This design was run with modified .lib files in place of the original ASAP7 PDK's. Gate delays, capacitances and power were changed (see the excerpt below), so these are not the results of the original ASAP7. The PDK's .lef, .gds and wire RC files are unchanged.

### src/rtl/pipe_stage_reg.sv
// Generic ready/valid pipeline stage register.
// Holds one payload (SKID=0) or up to two payloads (SKID=1) split into DATA and CTRL.
// CTRL reads as zero whenever the stage presents a bubble, so a bubble can never write state.
// A synchronous flush kills every held entry. A saturating counter records stalled output cycles.
//
// Handshake: a transfer happens on a rising clk edge when valid and ready are both 1
// on that interface. Once out_valid is high it stays high, and out_data/out_ctrl stay
// unchanged, until out_fire occurs or a flush/reset kills the entry. in_ready may be
// high while in_valid is low; a payload offered while in_ready is low is not taken.
module pipe_stage_reg #(
    parameter int DATA_W = 96,
    parameter int CTRL_W = 16,
    parameter int SKID   = 1,
    parameter int CNT_W  = 16
) (
    input  logic              clk,
    input  logic              reset,
    input  logic              flush,
    input  logic              in_valid,
    output logic              in_ready,
    input  logic [DATA_W-1:0] in_data,
    input  logic [CTRL_W-1:0] in_ctrl,
    output logic              out_valid,
    input  logic              out_ready,
    output logic [DATA_W-1:0] out_data,
    output logic [CTRL_W-1:0] out_ctrl,
    output logic [CNT_W-1:0]  stall_cnt,
    output logic [1:0]        dbg_state
);

    localparam bit USE_SKID = (SKID != 0);

    // EMPTY: nothing held; FULL: main entry valid; FULL2: main and skid both valid.
    typedef enum logic [1:0] {
        ST_EMPTY = 2'd0,
        ST_FULL  = 2'd1,
        ST_FULL2 = 2'd2
    } state_e;

    state_e             state_q, state_d;
    logic [DATA_W-1:0]  main_data_q, main_data_d;
    logic [CTRL_W-1:0]  main_ctrl_q, main_ctrl_d;
    logic [DATA_W-1:0]  skid_data_q, skid_data_d;
    logic [CTRL_W-1:0]  skid_ctrl_q, skid_ctrl_d;
    logic               rdy_q, rdy_d;
    logic [CNT_W-1:0]   stall_q, stall_d;
    logic               in_fire;

    // Output view of the held state; in_ready is a flop with the skid entry, combinational without it.
    always_comb begin
        out_valid = (state_q != ST_EMPTY);
        out_data  = main_data_q;
        out_ctrl  = out_valid ? main_ctrl_q : '0;
        in_ready  = USE_SKID ? rdy_q : (!out_valid || out_ready);
        in_fire   = in_valid && in_ready;
        stall_cnt = stall_q;
        dbg_state = state_q;
    end

    // Next-state and payload movement; flush overrides every transition and drops in_fire.
    // Without the skid entry FULL2 is unreachable because in_ready is low whenever FULL stalls.
    always_comb begin
        state_d     = state_q;
        main_data_d = main_data_q;
        main_ctrl_d = main_ctrl_q;
        skid_data_d = skid_data_q;
        skid_ctrl_d = skid_ctrl_q;
        if (flush) begin
            state_d = ST_EMPTY;
        end else begin
            case (state_q)
                ST_EMPTY: begin
                    if (in_fire) begin
                        state_d     = ST_FULL;
                        main_data_d = in_data;
                        main_ctrl_d = in_ctrl;
                    end
                end
                ST_FULL: begin
                    if (in_fire && out_ready) begin
                        main_data_d = in_data;
                        main_ctrl_d = in_ctrl;
                    end else if (in_fire) begin
                        state_d     = ST_FULL2;
                        skid_data_d = in_data;
                        skid_ctrl_d = in_ctrl;
                    end else if (out_ready) begin
                        state_d = ST_EMPTY;
                    end
                end
                ST_FULL2: begin
                    if (out_ready) begin
                        state_d     = ST_FULL;
                        main_data_d = skid_data_q;
                        main_ctrl_d = skid_ctrl_q;
                    end
                end
                default: begin
                    state_d = ST_EMPTY;
                end
            endcase
        end
        rdy_d = (state_d != ST_FULL2);
    end

    // Saturating count of cycles where the output is offered but not taken (flush cycle included).
    always_comb begin
        stall_d = stall_q;
        if (out_valid && !out_ready && (stall_q != {CNT_W{1'b1}})) begin
            stall_d = stall_q + CNT_W'(1);
        end
    end

    // State, payload and counter registers with asynchronous active-high reset.
    always_ff @(posedge clk or posedge reset) begin
        if (reset) begin
            state_q     <= ST_EMPTY;
            main_data_q <= '0;
            main_ctrl_q <= '0;
            skid_data_q <= '0;
            skid_ctrl_q <= '0;
            rdy_q       <= 1'b1;
            stall_q     <= '0;
        end else begin
            state_q     <= state_d;
            main_data_q <= main_data_d;
            main_ctrl_q <= main_ctrl_d;
            skid_data_q <= skid_data_d;
            skid_ctrl_q <= skid_ctrl_d;
            rdy_q       <= rdy_d;
            stall_q     <= stall_d;
        end
    end

endmodule

### config.mk
export PLATFORM = asap7
export DESIGN_NAME = pipe_stage_reg
export DESIGN_NICKNAME = d
export VERILOG_FILES = /design/src/rtl/pipe_stage_reg.sv
export SDC_FILE = /design/constraint.sdc
export NUM_CORES = 1
export LEC_CHECK = 0
export ABC_AREA = 1
export BC_NLDM_LIB_FILES = /design/modified/asap7sc7p5t_AO_RVT_FF_nldm_211120.lib /design/modified/asap7sc7p5t_INVBUF_RVT_FF_nldm_220122.lib /design/modified/asap7sc7p5t_OA_RVT_FF_nldm_211120.lib /design/modified/asap7sc7p5t_SIMPLE_RVT_FF_nldm_211120.lib /design/modified/asap7sc7p5t_SEQ_RVT_FF_nldm_220123.lib
export BUFFER_PORTS_ARGS = -buffer_cell BUFx2_ASAP7_75t_R
export CAP_MARGIN = 15
export CORE_ASPECT_RATIO = 2
export CORE_MARGIN = 2
export CORE_UTILIZATION = 62
export CORNER = BC
export DETAILED_ROUTE_END_ITERATION = 10
export PLACE_DENSITY = 0.9
export SYNTH_ARGS = -nofsm -noshare
export SYNTH_HDL_FRONTEND = slang
export SYNTH_SLANG_ARGS = --single-unit
### constraint.sdc
# times in ps, capacitances in fF
create_clock -name clk -period 1372 [get_ports clk]
set_input_delay 274.4 -clock clk [delete_from_list [all_inputs] [get_ports clk]]
set_output_delay 274.4 -clock clk [all_outputs]
set_load 1 [all_outputs]
### asap7_excerpts/config.mk
# Excerpt of asap7/config.mk
# The design's config.mk overrides what is set with ?=.
export DONT_USE_CELLS          = *x1p*_ASAP7* *xp*_ASAP7*
export DONT_USE_CELLS          += SDF* ICG*
export MIN_ROUTING_LAYER       ?= M2
export MIN_CLK_ROUTING_LAYER   ?= M4
export MAX_ROUTING_LAYER       ?= M7
### asap7_excerpts/tech.lef
# Excerpt of asap7/lef/asap7_tech_1x_201209.lef
LAYER M1
  TYPE ROUTING ;
  DIRECTION VERTICAL ;
  PITCH 0.036 ;
  WIDTH 0.018 ;
END M1
LAYER M2
  TYPE ROUTING ;
  DIRECTION HORIZONTAL ;
  WIDTH 0.018 ;
  PITCH 0.045 0.036 ;
END M2
LAYER M3
  TYPE ROUTING ;
  DIRECTION VERTICAL ;
  PITCH 0.036 ;
  WIDTH 0.018 ;
END M3
LAYER M4
  TYPE ROUTING ;
  DIRECTION HORIZONTAL ;
  PITCH 0.048 ;
  WIDTH 0.024 ;
END M4
LAYER M5
  TYPE ROUTING ;
  DIRECTION VERTICAL ;
  PITCH 0.048 ;
  WIDTH 0.024 ;
END M5
LAYER M6
  TYPE ROUTING ;
  DIRECTION HORIZONTAL ;
  PITCH 0.064 ;
  WIDTH 0.032 ;
END M6
LAYER M7
  TYPE ROUTING ;
  DIRECTION VERTICAL ;
  PITCH 0.064 ;
  WIDTH 0.032 ;
  TYPE ROUTING ;
  DIRECTION VERTICAL ;
END M7
# Excerpt of asap7/lef/asap7sc7p5t_28_R_1x_220121a.lef
SITE asap7sc7p5t
  CLASS CORE ;
  SIZE 0.054 BY 0.270 ;
END asap7sc7p5t
### asap7_excerpts/setRC.tcl
# Excerpt of asap7/setRC.tcl
# kohm/um and fF/um, for estimates until the routed wires are extracted.
set_layer_rc -layer M2 -resistance 4.62311E-02 -capacitance 1.84542E-01
set_layer_rc -layer M3 -resistance 3.63251E-02 -capacitance 1.53955E-01
set_layer_rc -layer M4 -resistance 2.03083E-02 -capacitance 1.89434E-01
set_layer_rc -layer M5 -resistance 1.93005E-02 -capacitance 1.71593E-01
set_layer_rc -layer M6 -resistance 1.18619E-02 -capacitance 1.76146E-01
set_layer_rc -layer M7 -resistance 1.25311E-02 -capacitance 1.47030E-01
set_wire_rc -signal -resistance 3.23151E-02 -capacitance 1.73323E-01
set_wire_rc -clock -resistance 5.13971E-02 -capacitance 1.44549E-01
### asap7_excerpts/modified/cells.lib
/* Modified .lib (not the original ASAP7 values) */
/* Excerpt of the modified library that the flow read. Cells: for some kinds of gate, the type with
   the most instances after synthesis (run 1). It also covers part of the worst setup path after
   synthesis (run 1). Delay tables are given for some arcs of that path, cut to the rows and columns
   near its slews and loads. Where several tables fit an arc's edges, the slowest sets its delay;
   tables that set no delay on this path are left out. Further tables are examples, with their first
   few index points only. Units and nominal conditions, the same in each file, are given once. Other
   cells, attributes and tables are omitted. */
/* /design/modified/asap7sc7p5t_AO_RVT_FF_nldm_211120.lib (modified) */
library (asap7sc7p5t_AO_RVT_FF_nldm_211120) {
  delay_model : table_lookup;
  capacitive_load_unit (1,ff);
  leakage_power_unit : "1pW";
  time_unit : "1ps";
  voltage_unit : "1V";
  input_threshold_pct_fall : 50;
  input_threshold_pct_rise : 50;
  nom_voltage : 0.77;
  output_threshold_pct_fall : 50;
  output_threshold_pct_rise : 50;
  slew_lower_threshold_pct_fall : 10;
  slew_lower_threshold_pct_rise : 10;
  slew_upper_threshold_pct_fall : 90;
  slew_upper_threshold_pct_rise : 90;
  lu_table_template (delay_template_7x7_x1) {
    variable_1 : input_net_transition;
    variable_2 : total_output_net_capacitance;
  }
  cell (AO21x1_ASAP7_75t_R) {
    area : 0.08748;
    leakage_power () {
      value : 84.4756;
    }
    pin (Y) {
      direction : output;
      function : "(A1 * A2) + (B)";
      timing () {
        related_pin : "A1";
        timing_sense : positive_unate;
        timing_type : combinational;
        cell_rise (delay_template_7x7_x1) {
          index_1 ("10, 20, 40");
          index_2 ("0.72, 1.44");
          values ( \
            "15.6862, 18.392", \
            "17.4126, 20.1679", \
            "19.8037, 22.5937" \
          );
        }
      }
    }
    pin (A1) {
      direction : input;
      capacitance : 0.564207;
    }
    pin (A2) {
      direction : input;
      capacitance : 0.577097;
    }
    pin (B) {
      direction : input;
      capacitance : 0.577361;
    }
  }
}
/* /design/modified/asap7sc7p5t_INVBUF_RVT_FF_nldm_220122.lib (modified) */
library (asap7sc7p5t_INVBUF_RVT_FF_nldm_211120) {
  lu_table_template (delay_template_7x7_x1) {
    variable_1 : input_net_transition;
    variable_2 : total_output_net_capacitance;
  }
  cell (BUFx2_ASAP7_75t_R) {
    area : 0.0729;
    leakage_power () {
      value : 146.124;
    }
    pin (Y) {
      direction : output;
      function : "A";
      timing () {
        related_pin : "A";
        timing_sense : positive_unate;
        timing_type : combinational;
        cell_rise (delay_template_7x7_x1) {
          index_1 ("5, 10, 20, 40");
          index_2 ("2.88, 5.76, 11.52, 23.04, 46.08");
          values ( \
            "12.571, 15.9749, 22.4157, 35.0773, 60.3031", \
            "13.846, 17.252, 23.6916, 36.3497, 61.5723", \
            "16.1022, 19.4995, 25.9382, 38.6053, 63.8248", \
            "19.2427, 22.6513, 29.1514, 41.824, 67.0395" \
          );
        }
      }
    }
    pin (A) {
      direction : input;
      capacitance : 0.640517;
    }
  }
  cell (INVx1_ASAP7_75t_R) {
    area : 0.04374;
    leakage_power () {
      value : 66.8632;
    }
    pin (Y) {
      direction : output;
      function : "!A";
      timing () {
        related_pin : "A";
        timing_sense : negative_unate;
        timing_type : combinational;
        cell_rise (delay_template_7x7_x1) {
          index_1 ("5, 10, 20");
          index_2 ("0.72, 1.44, 2.88");
          values ( \
            "5.3025, 7.31871, 11.2668", \
            "6.81146, 9.03558, 12.9658", \
            "8.94693, 11.9012, 16.5565" \
          );
        }
      }
    }
    pin (A) {
      direction : input;
      capacitance : 0.683716;
    }
  }
}
/* /design/modified/asap7sc7p5t_OA_RVT_FF_nldm_211120.lib (modified) */
library (asap7sc7p5t_OA_RVT_FF_nldm_211120) {
  lu_table_template (delay_template_7x7_x1) {
    variable_1 : input_net_transition;
    variable_2 : total_output_net_capacitance;
  }
  power_lut_template (power_template_7x7_x1) {
    variable_1 : input_transition_time;
    variable_2 : total_output_net_capacitance;
  }
  cell (OAI21x1_ASAP7_75t_R) {
    area : 0.11664;
    leakage_power () {
      value : 99.8163;
    }
    pin (Y) {
      direction : output;
      function : "(!A1 * !A2) + (!B)";
      timing () {
        related_pin : "B";
        timing_sense : negative_unate;
        timing_type : combinational;
        when : "(!A1 * A2)";
        cell_rise (delay_template_7x7_x1) {
          index_1 ("10, 20, 40");
          index_2 ("0.72, 1.44, 2.88");
          values ( \
            "5.02021, 6.15742, 8.04051", \
            "6.53301, 8.07981, 10.5401", \
            "8.58653, 10.69, 14.046" \
          );
        }
      }
      internal_power () {
        related_pin : "B";
        when : "(!A1 * A2)";
        rise_power (power_template_7x7_x1) {
          index_1 ("5, 10");
          index_2 ("0.72, 1.44, 2.88");
          values ( \
            "0.286932, 0.29248, 0.300196", \
            "0.280285, 0.283633, 0.290707" \
          );
        }
      }
    }
    pin (A1) {
      direction : input;
      capacitance : 1.2516;
    }
    pin (A2) {
      direction : input;
      capacitance : 1.08971;
    }
    pin (B) {
      direction : input;
      capacitance : 1.39268;
    }
  }
}
/* /design/modified/asap7sc7p5t_SIMPLE_RVT_FF_nldm_211120.lib (modified) */
library (asap7sc7p5t_SIMPLE_RVT_FF_nldm_250407) {
  lu_table_template (delay_template_7x7) {
    variable_1 : input_net_transition;
    variable_2 : total_output_net_capacitance;
  }
  power_lut_template (power_template_7x7) {
    variable_1 : input_transition_time;
    variable_2 : total_output_net_capacitance;
  }
  cell (AND3x1_ASAP7_75t_R) {
    area : 0.08748;
    cell_leakage_power : 94.1442;
    leakage_power () {
      value : 94.1442;
    }
    pin (Y) {
      direction : output;
      function : "(A * B * C)";
      timing () {
        related_pin : "A";
        timing_sense : positive_unate;
        timing_type : combinational;
        cell_rise (delay_template_7x7) {
          index_1 ("5, 10");
          index_2 ("0.72, 1.44, 2.88");
          values ( \
            "12.9879, 15.0987, 18.7031", \
            "14.0233, 16.1224, 19.7212" \
          );
        }
      }
    }
    pin (A) {
      direction : input;
      capacitance : 0.731721;
    }
    pin (B) {
      direction : input;
      capacitance : 0.685941;
    }
    pin (C) {
      direction : input;
      capacitance : 0.722867;
    }
  }
  cell (NAND2x1_ASAP7_75t_R) {
    area : 0.08748;
    cell_leakage_power : 139.474;
    leakage_power () {
      value : 139.474;
    }
    pin (Y) {
      direction : output;
      function : "(!A) + (!B)";
      timing () {
        related_pin : "A";
        timing_sense : negative_unate;
        timing_type : combinational;
        cell_rise (delay_template_7x7) {
          index_1 ("5, 10");
          index_2 ("0.72, 1.44, 2.88");
          values ( \
            "10.3916, 13.0746, 18.2901", \
            "12.5879, 15.287, 20.5379" \
          );
        }
      }
    }
    pin (A) {
      direction : input;
      capacitance : 1.21925;
    }
    pin (B) {
      direction : input;
      capacitance : 1.22102;
    }
  }
  cell (NOR2x1_ASAP7_75t_R) {
    area : 0.08748;
    cell_leakage_power : 60.5522;
    leakage_power () {
      value : 60.5522;
    }
    pin (Y) {
      direction : output;
      function : "(!A * !B)";
      timing () {
        related_pin : "B";
        timing_sense : negative_unate;
        timing_type : combinational;
        cell_fall (delay_template_7x7) {
          index_1 ("5, 10, 20");
          index_2 ("0.72, 1.44");
          values ( \
            "5.87988, 7.73974", \
            "7.23561, 9.25377", \
            "8.9865, 11.655" \
          );
        }
      }
      internal_power () {
        related_pin : "B";
        rise_power (power_template_7x7) {
          index_1 ("5, 10, 20");
          index_2 ("0.72, 1.44");
          values ( \
            "0.419599, 0.429296", \
            "0.408818, 0.41686", \
            "0.406913, 0.410993" \
          );
        }
      }
    }
    pin (A) {
      direction : input;
      capacitance : 0.936918;
    }
    pin (B) {
      direction : input;
      capacitance : 0.949603;
    }
  }
  cell (TIEHIx1_ASAP7_75t_R) {
    area : 0.04374;
    cell_leakage_power : 0.847549;
    leakage_power () {
      value : 0.847549;
    }
    pin (H) {
      direction : output;
      function : "1";
    }
  }
  cell (XOR2x2_ASAP7_75t_R) {
    area : 0.16038;
    cell_leakage_power : 197.15;
    leakage_power () {
      value : 197.15;
    }
    pin (Y) {
      direction : output;
      function : "(A * !B) + (!A * B)";
      timing () {
        related_pin : "A";
        timing_sense : non_unate;
        timing_type : combinational;
        cell_rise (delay_template_7x7) {
          index_1 ("5, 10");
          index_2 ("1.44, 2.88, 5.76");
          values ( \
            "20.4197, 22.705, 26.5953", \
            "21.7168, 24.0057, 27.8952" \
          );
        }
      }
    }
    pin (A) {
      direction : input;
      capacitance : 1.01574;
    }
    pin (B) {
      direction : input;
      capacitance : 1.10337;
    }
  }
}
/* /design/modified/asap7sc7p5t_SEQ_RVT_FF_nldm_220123.lib (modified) */
library (asap7sc7p5t_SEQ_RVT_FF_nldm_220123) {
  lu_table_template (delay_template_7x7) {
    variable_1 : input_net_transition;
    variable_2 : total_output_net_capacitance;
  }
  power_lut_template (passive_power_template_7x1) {
    variable_1 : input_transition_time;
  }
  cell (DFFASRHQNx1_ASAP7_75t_R) {
    area : 0.37908;
    leakage_power () {
      value : 385.155;
    }
    pin (QN) {
      direction : output;
      function : "IQN";
      timing () {
        related_pin : "CLK";
        timing_sense : non_unate;
        timing_type : rising_edge;
        cell_rise (delay_template_7x7) {
          index_1 ("5, 10, 20");
          index_2 ("0.72, 1.44, 2.88");
          values ( \
            "38.0522, 41.6901, 47.6946", \
            "39.6128, 43.261, 49.2684", \
            "42.4018, 46.0505, 52.0573" \
          );
        }
      }
    }
    pin (CLK) {
      direction : input;
      capacitance : 0.467931;
      internal_power () {
        when : "(!D * !RESETN * !SETN * !QN)";
        rise_power (passive_power_template_7x1) {
          index_1 ("5, 10");
          values ( \
            "0.24084, 0.237355" \
          );
        }
      }
    }
    pin (D) {
      direction : input;
      capacitance : 0.579789;
    }
    pin (RESETN) {
      direction : input;
      capacitance : 0.746705;
    }
    pin (SETN) {
      direction : input;
      capacitance : 1.08295;
    }
    ff (IQN,IQNN) {
      clear : "!SETN";
      clocked_on : "CLK";
      next_state : "!D";
      preset : "!RESETN";
    }
  }
}
The following results are with the modified .lib, not the original.
Use of the excerpt's cells after synthesis (run 1).
Cells by type: OAI21x1 (count 251, total area 29.277 um2); NOR2x1 (count 251, total area 21.957 um2); DFFASRHQNx1 (count 243, total area 92.116 um2); AO21x1 (count 228, total area 19.945 um2); INVx1 (count 136, total area 5.949 um2); BUFx2 (count 71, total area 5.176 um2); AND3x1 (count 16, total area 1.400 um2); XOR2x2 (count 13, total area 2.085 um2); NAND2x1 (count 1, total area 0.087 um2); TIEHIx1 (count 1, total area 0.044 um2); other types (9) (count 40, total area 5.409 um2); all cells (count 1251, total area 183.446 um2).

Cell delays on the worst setup path before layout (run 1). OpenSTA, ideal clock, no wires.

Path type: input -> register. Input arrival: 274.4 ps.

Arcs: INVx1 (timing arc A -> Y, edge in and out fall -> rise, input transition 0.0 ps, load 0.95 fF, arc delay 4.4 ps, output arrival 278.8 ps); NOR2x1 (timing arc B -> Y, edge in and out rise -> fall, input transition 6.6 ps, load 0.68 fF, arc delay 6.2 ps, output arrival 285.0 ps); INVx1 (timing arc A -> Y, edge in and out fall -> rise, input transition 11.3 ps, load 1.29 fF, arc delay 8.9 ps, output arrival 293.9 ps); AO21x1 (timing arc A1 -> Y, edge in and out rise -> rise, input transition 11.2 ps, load 0.64 fF, arc delay 15.6 ps, output arrival 309.5 ps); BUFx2 (timing arc A -> Y, edge in and out rise -> rise, input transition 9.6 ps, load 4.32 fF, arc delay 15.4 ps, output arrival 325.0 ps); BUFx2 (timing arc A -> Y, edge in and out rise -> rise, input transition 13.1 ps, load 7.63 fF, arc delay 20.0 ps, output arrival 345.0 ps); BUFx2 (timing arc A -> Y, edge in and out rise -> rise, input transition 21.2 ps, load 12.52 fF, arc delay 27.2 ps, output arrival 372.2 ps); OAI21x1 (timing arc A1 -> Y, edge in and out rise -> fall, input transition 33.1 ps, load 1.39 fF, arc delay 9.2 ps, output arrival 381.5 ps); OAI21x1 (timing arc B -> Y, edge in and out fall -> rise, input transition 12.2 ps, load 0.58 fF, arc delay 5.1 ps, output arrival 386.6 ps).

Arrival: 386.6 ps. Data required time: 1356.6 ps. Path slack: 970.1 ps.

The following results are with the modified .lib, not the original.
==> results of run 1 <==
==> registers in the layout, indices dropped and copies added (netlist names) <==
signal       cells
skid_ctrl_q     16
in_ready         1
stall_cnt       16
skid_data_q     96
out_data        96
main_ctrl_q     16
dbg_state        2
==> power groups by stage <==
stage          combinational (µW)  sequential [µW]  clock (µW)
2_1_floorplan                 178              291           0
3_3_place_gp                  226              291           0
3_5_place_dp                  231              293           0
4_1_cts                       233              290         151
5_1_grt                       245              294         157
6_report                      231              289         150
==> cell families after synthesis <==
kind of cell	after synthesis
buf+inv	230
simple gates	282
other cells	1
compound gates	481
xor+xnor	14
flops	243
==> worst max path at each step <==
stage / cells past startpoint / slack [ps] / end
2_1_floorplan: 1 / 492 / in_ready$_DFF_PP1_
3_3_place_gp: 9 / 759 / out_data[80]$_DFFE_PP0P_
3_5_place_dp: 10 / 769 / out_data[41]$_DFFE_PP0P_
4_1_cts: 10 / 822 / out_data[41]$_DFFE_PP0P_
5_1_grt: 10 / 817 / out_data[35]$_DFFE_PP0P_
6_report: 10 / 824 / out_data[56]$_DFFE_PP0P_
==> layout by cell type, fill, tap and decap left out <==
cell type,Yosys,final
OAI21x1,251,251
BUFx2,71,251
NOR2x1,251,250
DFFASRHQNx1,243,243
TIEHIx1,1,243
AO21x1,228,226
INVx1,136,135
AND3x1,16,16
XOR2x2,13,13
BUFx16f,0,12
AND2x2,9,8
BUFx3,10,7
INVx3,0,4
INVx2,4,3
NOR2x2,2,3
BUFx8,0,3
BUFx6f,0,3
AO21x2,0,2
AND2x4,1,2
NOR3x1,2,2
AOI21x1,2,2
NAND2x1,1,1
XNOR2x2,1,1
CKINVDCx10,0,1
==> critical path: stages <==
cell	delay, ps
BUFx2	10
INVx1	7
NOR2x1	7
INVx1	10
AO21x2	75
NOR2x2	29
INVx3	50
BUFx16f	27
BUFx3	50
OAI21x1	12
==> cell type report <==
type,instances,area share
flip-flops and latches,243,0.428
multi-input cells,777,0.357
repair buffers,259,0.0912
tie cells,243,0.0494
inverters,140,0.0289
well taps,178,0.0241
clock buffers,17,0.0190
clock inverters,3,0.00230
==> metal layers <==
metal	up-vias	part of all wire
M1	4632	-
M2	6803	0.32
M3	864	0.49
M4	116	0.14
M5	0	0.047
M6	0	0
M7	-	0
==> per-stage QoR <==
stage	hold WS, ps	util
after floorplan	35.8	-
after global placement	36.9	0.722
after detailed placement	37.5	0.725
after CTS	37.7	0.740
after global routing	39.7	0.740
final	37.2	0.740
==> reports/results.ini, run 1 <==
[placement]
hpwl_um = 2840
postPlaceCellArea_um2 = 211
gp_congestion = 0.573
io_buffers = 248
preCtsSetupSlack_ps = 769
dp_cells = 1840

[global_routing]
use_m3 = 0.207
grt.overflow.total = 0
grtUsageTotal = 0.101
grt_max_degree = 151
use_m4 = 0.0455
m2_usage = 0.213
busiest_layer = M2
grt_first_pass_wirelength_um = 6140
first_global_vias = 11660

[worst_setup_path]
start_kind = primary input
crit_fanout = 51
crit_path_start = in_valid
r2r-end = out_data[56]$_DFFE_PP0P_
r2r_slack_ps = 991
worstSetupPathType = in -> reg
reg2reg_depth = 8
cp-end-kind = flip-flop
required_ps = 1413
critPathArrivalTime_ps = 588
r2r-start = dbg_state[1]$_DFF_PP0_

[cts]
cts_root_buf = BUFx8
postCtsHoldBufs = 0
worstSkewPairLatency_ps = 55
cts_buffer_depth = 3
postCtsSetupRepairBufs = 0
cts_buffers = 12
cts_resized = 0
clk_pin_slew_ps = 13
cts.htree.levels = 1
cts_tree = done
numClockSinks = 243

[finish]
drive_gt1_frac = 0.186
antenna_cells = 0
fin_cells = 1860
layout.nets = 1793
stdcell_area_um2 = 215
seqCellArea_um2 = 92.1
fillers = 1457
multi_input_area_um2 = 76.8
area_growth_pct = 17.3

[yosys]
syn_area_per_cell_um2 = 0.147
ys_seq_area_frac = 0.502
synth-seq-cells = 243
synthSimpleGateAreaFrac = 0.136
synth_xor_area_frac = 0.0122
synth_area_leader_cell = DFFASRHQNx1
synth_ff_type = DFFASRHQNx1
synth_top_area_share = 0.502
async_flop_share = 1.00
synth.distinct_cells = 19
syn_area_um2 = 183
synth_comb_area_leader = compound AO/OA/AOI/OAI gates
synth_fa_ha_area_frac = 0
syn_inst = 1251
synth_area_leaders = DFFASRHQNx1, OAI21x1, NOR2x1, AO21x1, INVx1
synth_compound_area_frac = 0.270
synth_warnings = 1
synthTopCellsByCount = NOR2x1, OAI21x1, DFFASRHQNx1

[drt]
route.m3.wl_um = 1930
avgViaCountPerCell = 6.67
vias = 12415
ant_nets = 0
firstDrtPassIters = 4
drtIter0Drc = 479
routedWlPerCell_um = 2.11
m4_length_um = 565
wl_um = 3920
drc_errors = 0
m2_length_um = 1240

[floorplanning]
die_height_um = 28.3
die_area_um2 = 458
coreArea_um2 = 291
start_util = 0.631
die_w_um = 16.2
std_cell_rows = 89
ios = 249

[sta]
relSlewSlack = 0.00813
worst_pin_slew_ps = 317
setup_slack_ps = 824
drv_slew = 0
fin_crit_sh = 0.399
setup_tns_ps = 0
final_hold_viol_count = 0
layout_min_cycle_time_ps = 548
setup_viol = 0
rsz0062_at_grt = no
clock.fmax_ghz = 1.83
clock_skew_ps = 5.97

[power_and_ir_drop]
ir_drop_mv = 1.15
p_total_uw = 670
clockPowerShare = 0.223
p_leak_uw = 0.141
powerDensity_mw_per_mm2 = 3110
switching_share = 0.412
p_switching_uw = 276
p_comb_frac = 0.345
p_seq_frac = 0.432
p_int_uw = 394

[run]
drv_cap = 0

[min_path]
hold_start = stall_cnt[15]$_DFFE_PP0P_
whs_endpoint = stall_cnt[15]$_DFFE_PP0P_
hold_class = reg -> reg
hold_depth = 1

[run_status]
outcome = finished clean

No activity file was read; power rests on OpenSTA's default activity.
==> run 2, diff against run 1 <==
CORE_UTILIZATION = 57   (was 62)
PLACE_DENSITY = 0.84   (was 0.9)
clock period = 538 ps   (was 1372 ps; I/O delays follow)
The following results are with the modified .lib, not the original.
==> run 2 against run 1 <==
Core utilization down 5.8 points. Clock skew up 0.45 ps. Sequential share of layout area down 0.069 points. Worst hold slack better by 0.11 ps. Combinational power rose to 2.5 times the previous value. Sequential cell count unchanged. Cell area up 0.16%. Via count up 0.51%. Routed wire length down 1.8%. Setup slack worse by 610 ps. Non-clock buffer count up 2.
==> reports/results.ini, run 2 (same netlist as run 1, synthesis figures left out) <==
[worst_setup_path]
r2r_slack_ps = 212
cp-end-kind = flip-flop
worstSetupPathType = reg -> reg
cp_cell_sequence = AND2x4 -> NOR2x2 -> AO21x2 -> BUFx3 -> NOR2x2 -> INVx3 -> BUFx3 -> OAI21x1
critPathBufInv = 3
cpMaxStageDelayCell = DFFASRHQNx1
start_kind = flip-flop
crit_path_start = dbg_state[1]$_DFF_PP0_
required_ps = 573
reg2reg_depth = 8
worstSetupEndpoint = out_data[65]$_DFFE_PP0P_
r2r-end = out_data[65]$_DFFE_PP0P_
slowest_delay_ps = 61
cp_num_cells = 8
critPathArrivalTime_ps = 361
crit_fanout = 48
path_delay_family = buffers and inverters
r2r-start = dbg_state[1]$_DFF_PP0_

[floorplanning]
die_w_um = 16.7
die_area_um2 = 490
die_height_um = 29.4
ios = 249
coreArea_um2 = 316
std_cell_rows = 93
start_util = 0.581

[cts]
worstSkewPairLatency_ps = 55
cts_buffers = 12
cts_buffer_depth = 3
cts_tree = done
postCtsSetupRepairBufs = 0
postCtsHoldBufs = 0
numClockSinks = 243
cts.htree.levels = 1
clk_pin_slew_ps = 13
cts_resized = 0
cts_root_buf = BUFx8

[sta]
fin_crit_sh = 0.606
setup_viol = 0
clock.fmax_ghz = 3.07
final_hold_viol_count = 0
drv_slew = 0
worst_pin_slew_ps = 292
setup_slack_ps = 212
relSlewSlack = 0.0860
layout_min_cycle_time_ps = 326
setup_tns_ps = 0
rsz0062_at_grt = no
clock_skew_ps = 6.41

[placement]
gp_congestion = 0.581
hpwl_um = 2740
io_buffers = 248
preCtsSetupSlack_ps = 171

[global_routing]
grt.overflow.total = 0
first_global_vias = 11433
grt_first_pass_wirelength_um = 6040
grtUsageTotal = 0.0925
grt_max_degree = 149

[drt]
drtIter0Drc = 381
routedWlPerCell_um = 2.06
wl_um = 3850
avgViaCountPerCell = 6.68
vias = 12478
drc_errors = 0
ant_nets = 0
firstDrtPassIters = 4

[finish]
layout_commonest_cell = OAI21x1
layout_common_cells = OAI21x1, NOR2x1, BUFx2
antenna_cells = 0
layout.nets = 1795
area_growth_pct = 17.5
drive_gt1_frac = 0.187

[power_and_ir_drop]
powerDensity_mw_per_mm2 = 7920
p_total_uw = 1710
ir_drop_mv = 2.57
p_leak_uw = 0.142

[min_path]
hold_class = reg -> reg

[run]
drv_cap = 0

[run_status]
outcome = finished clean

==> run 2: cell count changes in the layout (fill, tap and decap cells not counted) <==
cell	change
BUFx16f	-1
INVx5	+1
INVx4	+2
INVx3	-2
BUFx24	+1
BUFx2	-1
BUFx6f	+2
CKINVDCx10	-1
==> run 2: report_power, final <==
group	leakage (µW)	internal [µW]	switching, µW	total [µW]
Clock	0.00734	162	223	385
Sequential	0.0568	620	118	738
Combinational	0.0777	225	360	585
==> run 2: cell type report <==
type	count	area, µm²
fill	1575	100
sequential	243	92.1
multi-input combinational	777	76.8
timing repair buffer	261	19.9
tie	243	10.6
inverter	140	6.24
tap	186	5.42
clock buffer	16	4.20
clock inverter	3	0.262
==> run 2: metrics by stage <==
stage               cell area (µm²)  hold WS (ps)  utilization  instances
finish                          216          37.3        0.682       1869
global route                    216          38.4        0.682       1869
CTS                             216          37.6        0.682       1869
detailed placement              211          37.5        0.668       1850
global placement                211          37.6        0.668       1850
floorplan                       194          35.8            -       1493
==> run 2: how the worst min path moves through the flow <==
stage	from	end	slack (ps)	cells past startpoint
2_1_floorplan	stall_cnt[15]$_DFFE_PP0P_	stall_cnt[15]$_DFFE_PP0P_	36	1
3_3_place_gp	stall_cnt[15]$_DFFE_PP0P_	stall_cnt[15]$_DFFE_PP0P_	38	1
3_5_place_dp	stall_cnt[15]$_DFFE_PP0P_	stall_cnt[15]$_DFFE_PP0P_	37	1
4_1_cts	stall_cnt[15]$_DFFE_PP0P_	stall_cnt[15]$_DFFE_PP0P_	38	1
5_1_grt	stall_cnt[15]$_DFFE_PP0P_	stall_cnt[15]$_DFFE_PP0P_	38	1
6_report	stall_cnt[15]$_DFFE_PP0P_	stall_cnt[15]$_DFFE_PP0P_	37	1
==> run 2: routing by layer <==
metal,routed length [µm],part of all wire,up-vias,GRT usage
M3,1790,0.46,852,0.178
M6,0,0,0,0
M7,0,0,-,0
M5,180,0.047,4,0.0278
M2,1290,0.34,6864,0.204
M4,584,0.15,123,0.0462
M1,-,-,4635,-
==> run 2: worst register-to-register path: stages, from the launching register on <==
cell and delay (ps):
DFFASRHQNx1 61, AND2x4 23, NOR2x2 17, AO21x2 24, BUFx3 30, NOR2x2 22, INVx3 46, BUFx3 56
OAI21x1 31
==> run 3, diff against run 2 <==
CORE_UTILIZATION = 52   (was 57)
PLACE_DENSITY = 0.81   (was 0.84)
clock period = 290 ps   (was 538 ps; I/O delays follow)
The following results are with the modified .lib, not the original.
==> run 3 against run 2 <==
Largest power group unchanged. Global-route usage decreased by 0.29 points. Clock power increased by 92%. Via count increased by 0.14%. Register-to-register slack got worse by 200 ps. Sequential cell count unchanged. Critical path type unchanged. Total power increased by 88%. Clock-buffer cell count decreased by 1.
==> reports/results.ini, run 3 (same netlist as run 1, synthesis figures left out) <==
[run_status]
outcome = finished clean

[worst_setup_path]
cp-end-kind = flip-flop
worstSetupPathType = reg -> reg
path_delay_family = compound AO/OA/AOI/OAI gates
critPathArrivalTime_ps = 324
cpMaxStageDelayCell = DFFASRHQNx1
critPathBufInv = 2
cp_cell_sequence = AO21x2 -> BUFx24 -> BUFx16f -> OAI21x1 -> OAI21x1
path_common_cell = OAI21x1
slowest_delay_ps = 62
start_kind = flip-flop
r2r_slack_ps = 12
crit_fanout = 66
required_ps = 335

[placement]
io_buffers = 248
hpwl_um = 2950
gp_congestion = 0.570
preCtsSetupSlack_ps = 56.0

[power_and_ir_drop]
ir_drop_mv = 4.65
powerDensity_mw_per_mm2 = 14600
p_leak_uw = 0.148
p_total_uw = 3200

[global_routing]
grtUsageTotal = 0.0896
m2_usage = 0.186
grt_first_pass_wirelength_um = 6250
first_global_vias = 11599
grt.overflow.total = 0
grt_max_degree = 114
use_m3 = 0.181
busiest_layer = M2
use_m4 = 0.0456

[cts]
postCtsSetupRepairBufs = 0
cts_resized = 0
numClockSinks = 243
cts_root_buf = BUFx8
worstSkewPairLatency_ps = 56
postCtsHoldBufs = 0
cts_buffers = 12
clk_pin_slew_ps = 25
cts_tree = done
cts_buffer_depth = 3
cts.htree.levels = 1

[finish]
area_growth_pct = 19.3
drive_gt1_frac = 0.196
layout_commonest_cell = OAI21x1
layout.nets = 1814
layout_common_cells = OAI21x1, NOR2x1, BUFx2
antenna_cells = 0

[sta]
layout_min_cycle_time_ps = 278
drv_slew = 0
relSlewSlack = 0.285
setup_viol = 0
clock.fmax_ghz = 3.59
worst_pin_slew_ps = 229
final_hold_viol_count = 0
setup_slack_ps = 11.8
fin_crit_sh = 0.959
clock_skew_ps = 8.30
setup_tns_ps = 0
rsz0062_at_grt = no

[floorplanning]
coreArea_um2 = 345
die_w_um = 17.3
die_area_um2 = 528
start_util = 0.532
ios = 249
die_height_um = 30.6
std_cell_rows = 97

[drt]
ant_nets = 0
avgViaCountPerCell = 6.59
firstDrtPassIters = 4
wl_um = 4020
routedWlPerCell_um = 2.12
drc_errors = 0
vias = 12496
drtIter0Drc = 234

[run]
drv_cap = 0

[min_path]
hold_class = in -> async

[run 3: cell count changes in the layout (fill, tap and decap cells not counted)]
cell,previous run,this run
BUFx16f,11,12
BUFx2,250,248
BUFx24,1,2
BUFx3,7,18
BUFx6f,5,11
BUFx8,3,4
CKINVDCx8,0,1
INVx4,2,3
[run 3: stage by stage]
step | area, µm² | hold slack (ps) | std cells | util
3_3_place_gp | 214 | 37.0 | 1876 | 0.619
5_1_grt | 219 | 13.9 | 1897 | 0.634
2_1_floorplan | 194 | 35.8 | 1493 | -
6_report | 219 | 10.9 | 1897 | 0.634
3_5_place_dp | 214 | 38.0 | 1876 | 0.619
4_1_cts | 219 | 16.4 | 1896 | 0.633
[run 3: layout make-up]
type	count	area, µm²
flip-flops and latches	243	92.1
clock inverters	5	0.671
multi-input cells	777	76.8
clock buffers	15	4.23
tie cells	243	10.6
fillers	1752	126
well taps	194	5.66
repair buffers	280	22.5
inverters	140	6.24
[run 3: final timing paths]
kind	depth (start not counted)	start	endpoint
max	5	dbg_state[1]$_DFF_PP0_	out_data[42]$_DFFE_PP0P_
min	2	reset	out_data[26]$_DFFE_PP0P_
max reg2reg	5	dbg_state[1]$_DFF_PP0_	out_data[42]$_DFFE_PP0P_
min reg2reg	1	stall_cnt[15]$_DFFE_PP0P_	stall_cnt[15]$_DFFE_PP0P_
max in group asynchronous	3	reset	out_data[49]$_DFFE_PP0P_
min in group clk	2	in_data[91]	skid_data_q[91]$_DFFE_PP0P_
[run 3: metal layers]
layer,vias up,wire length (µm)
M7,-,0
M6,0,0
M5,4,184
M4,116,553
M3,770,1940
M2,6932,1340
M1,4674,-
[run 3: power breakdown]
group | internal, µW | switching, µW
Sequential | 1150 | 218
Combinational | 425 | 672
Clock | 312 | 429
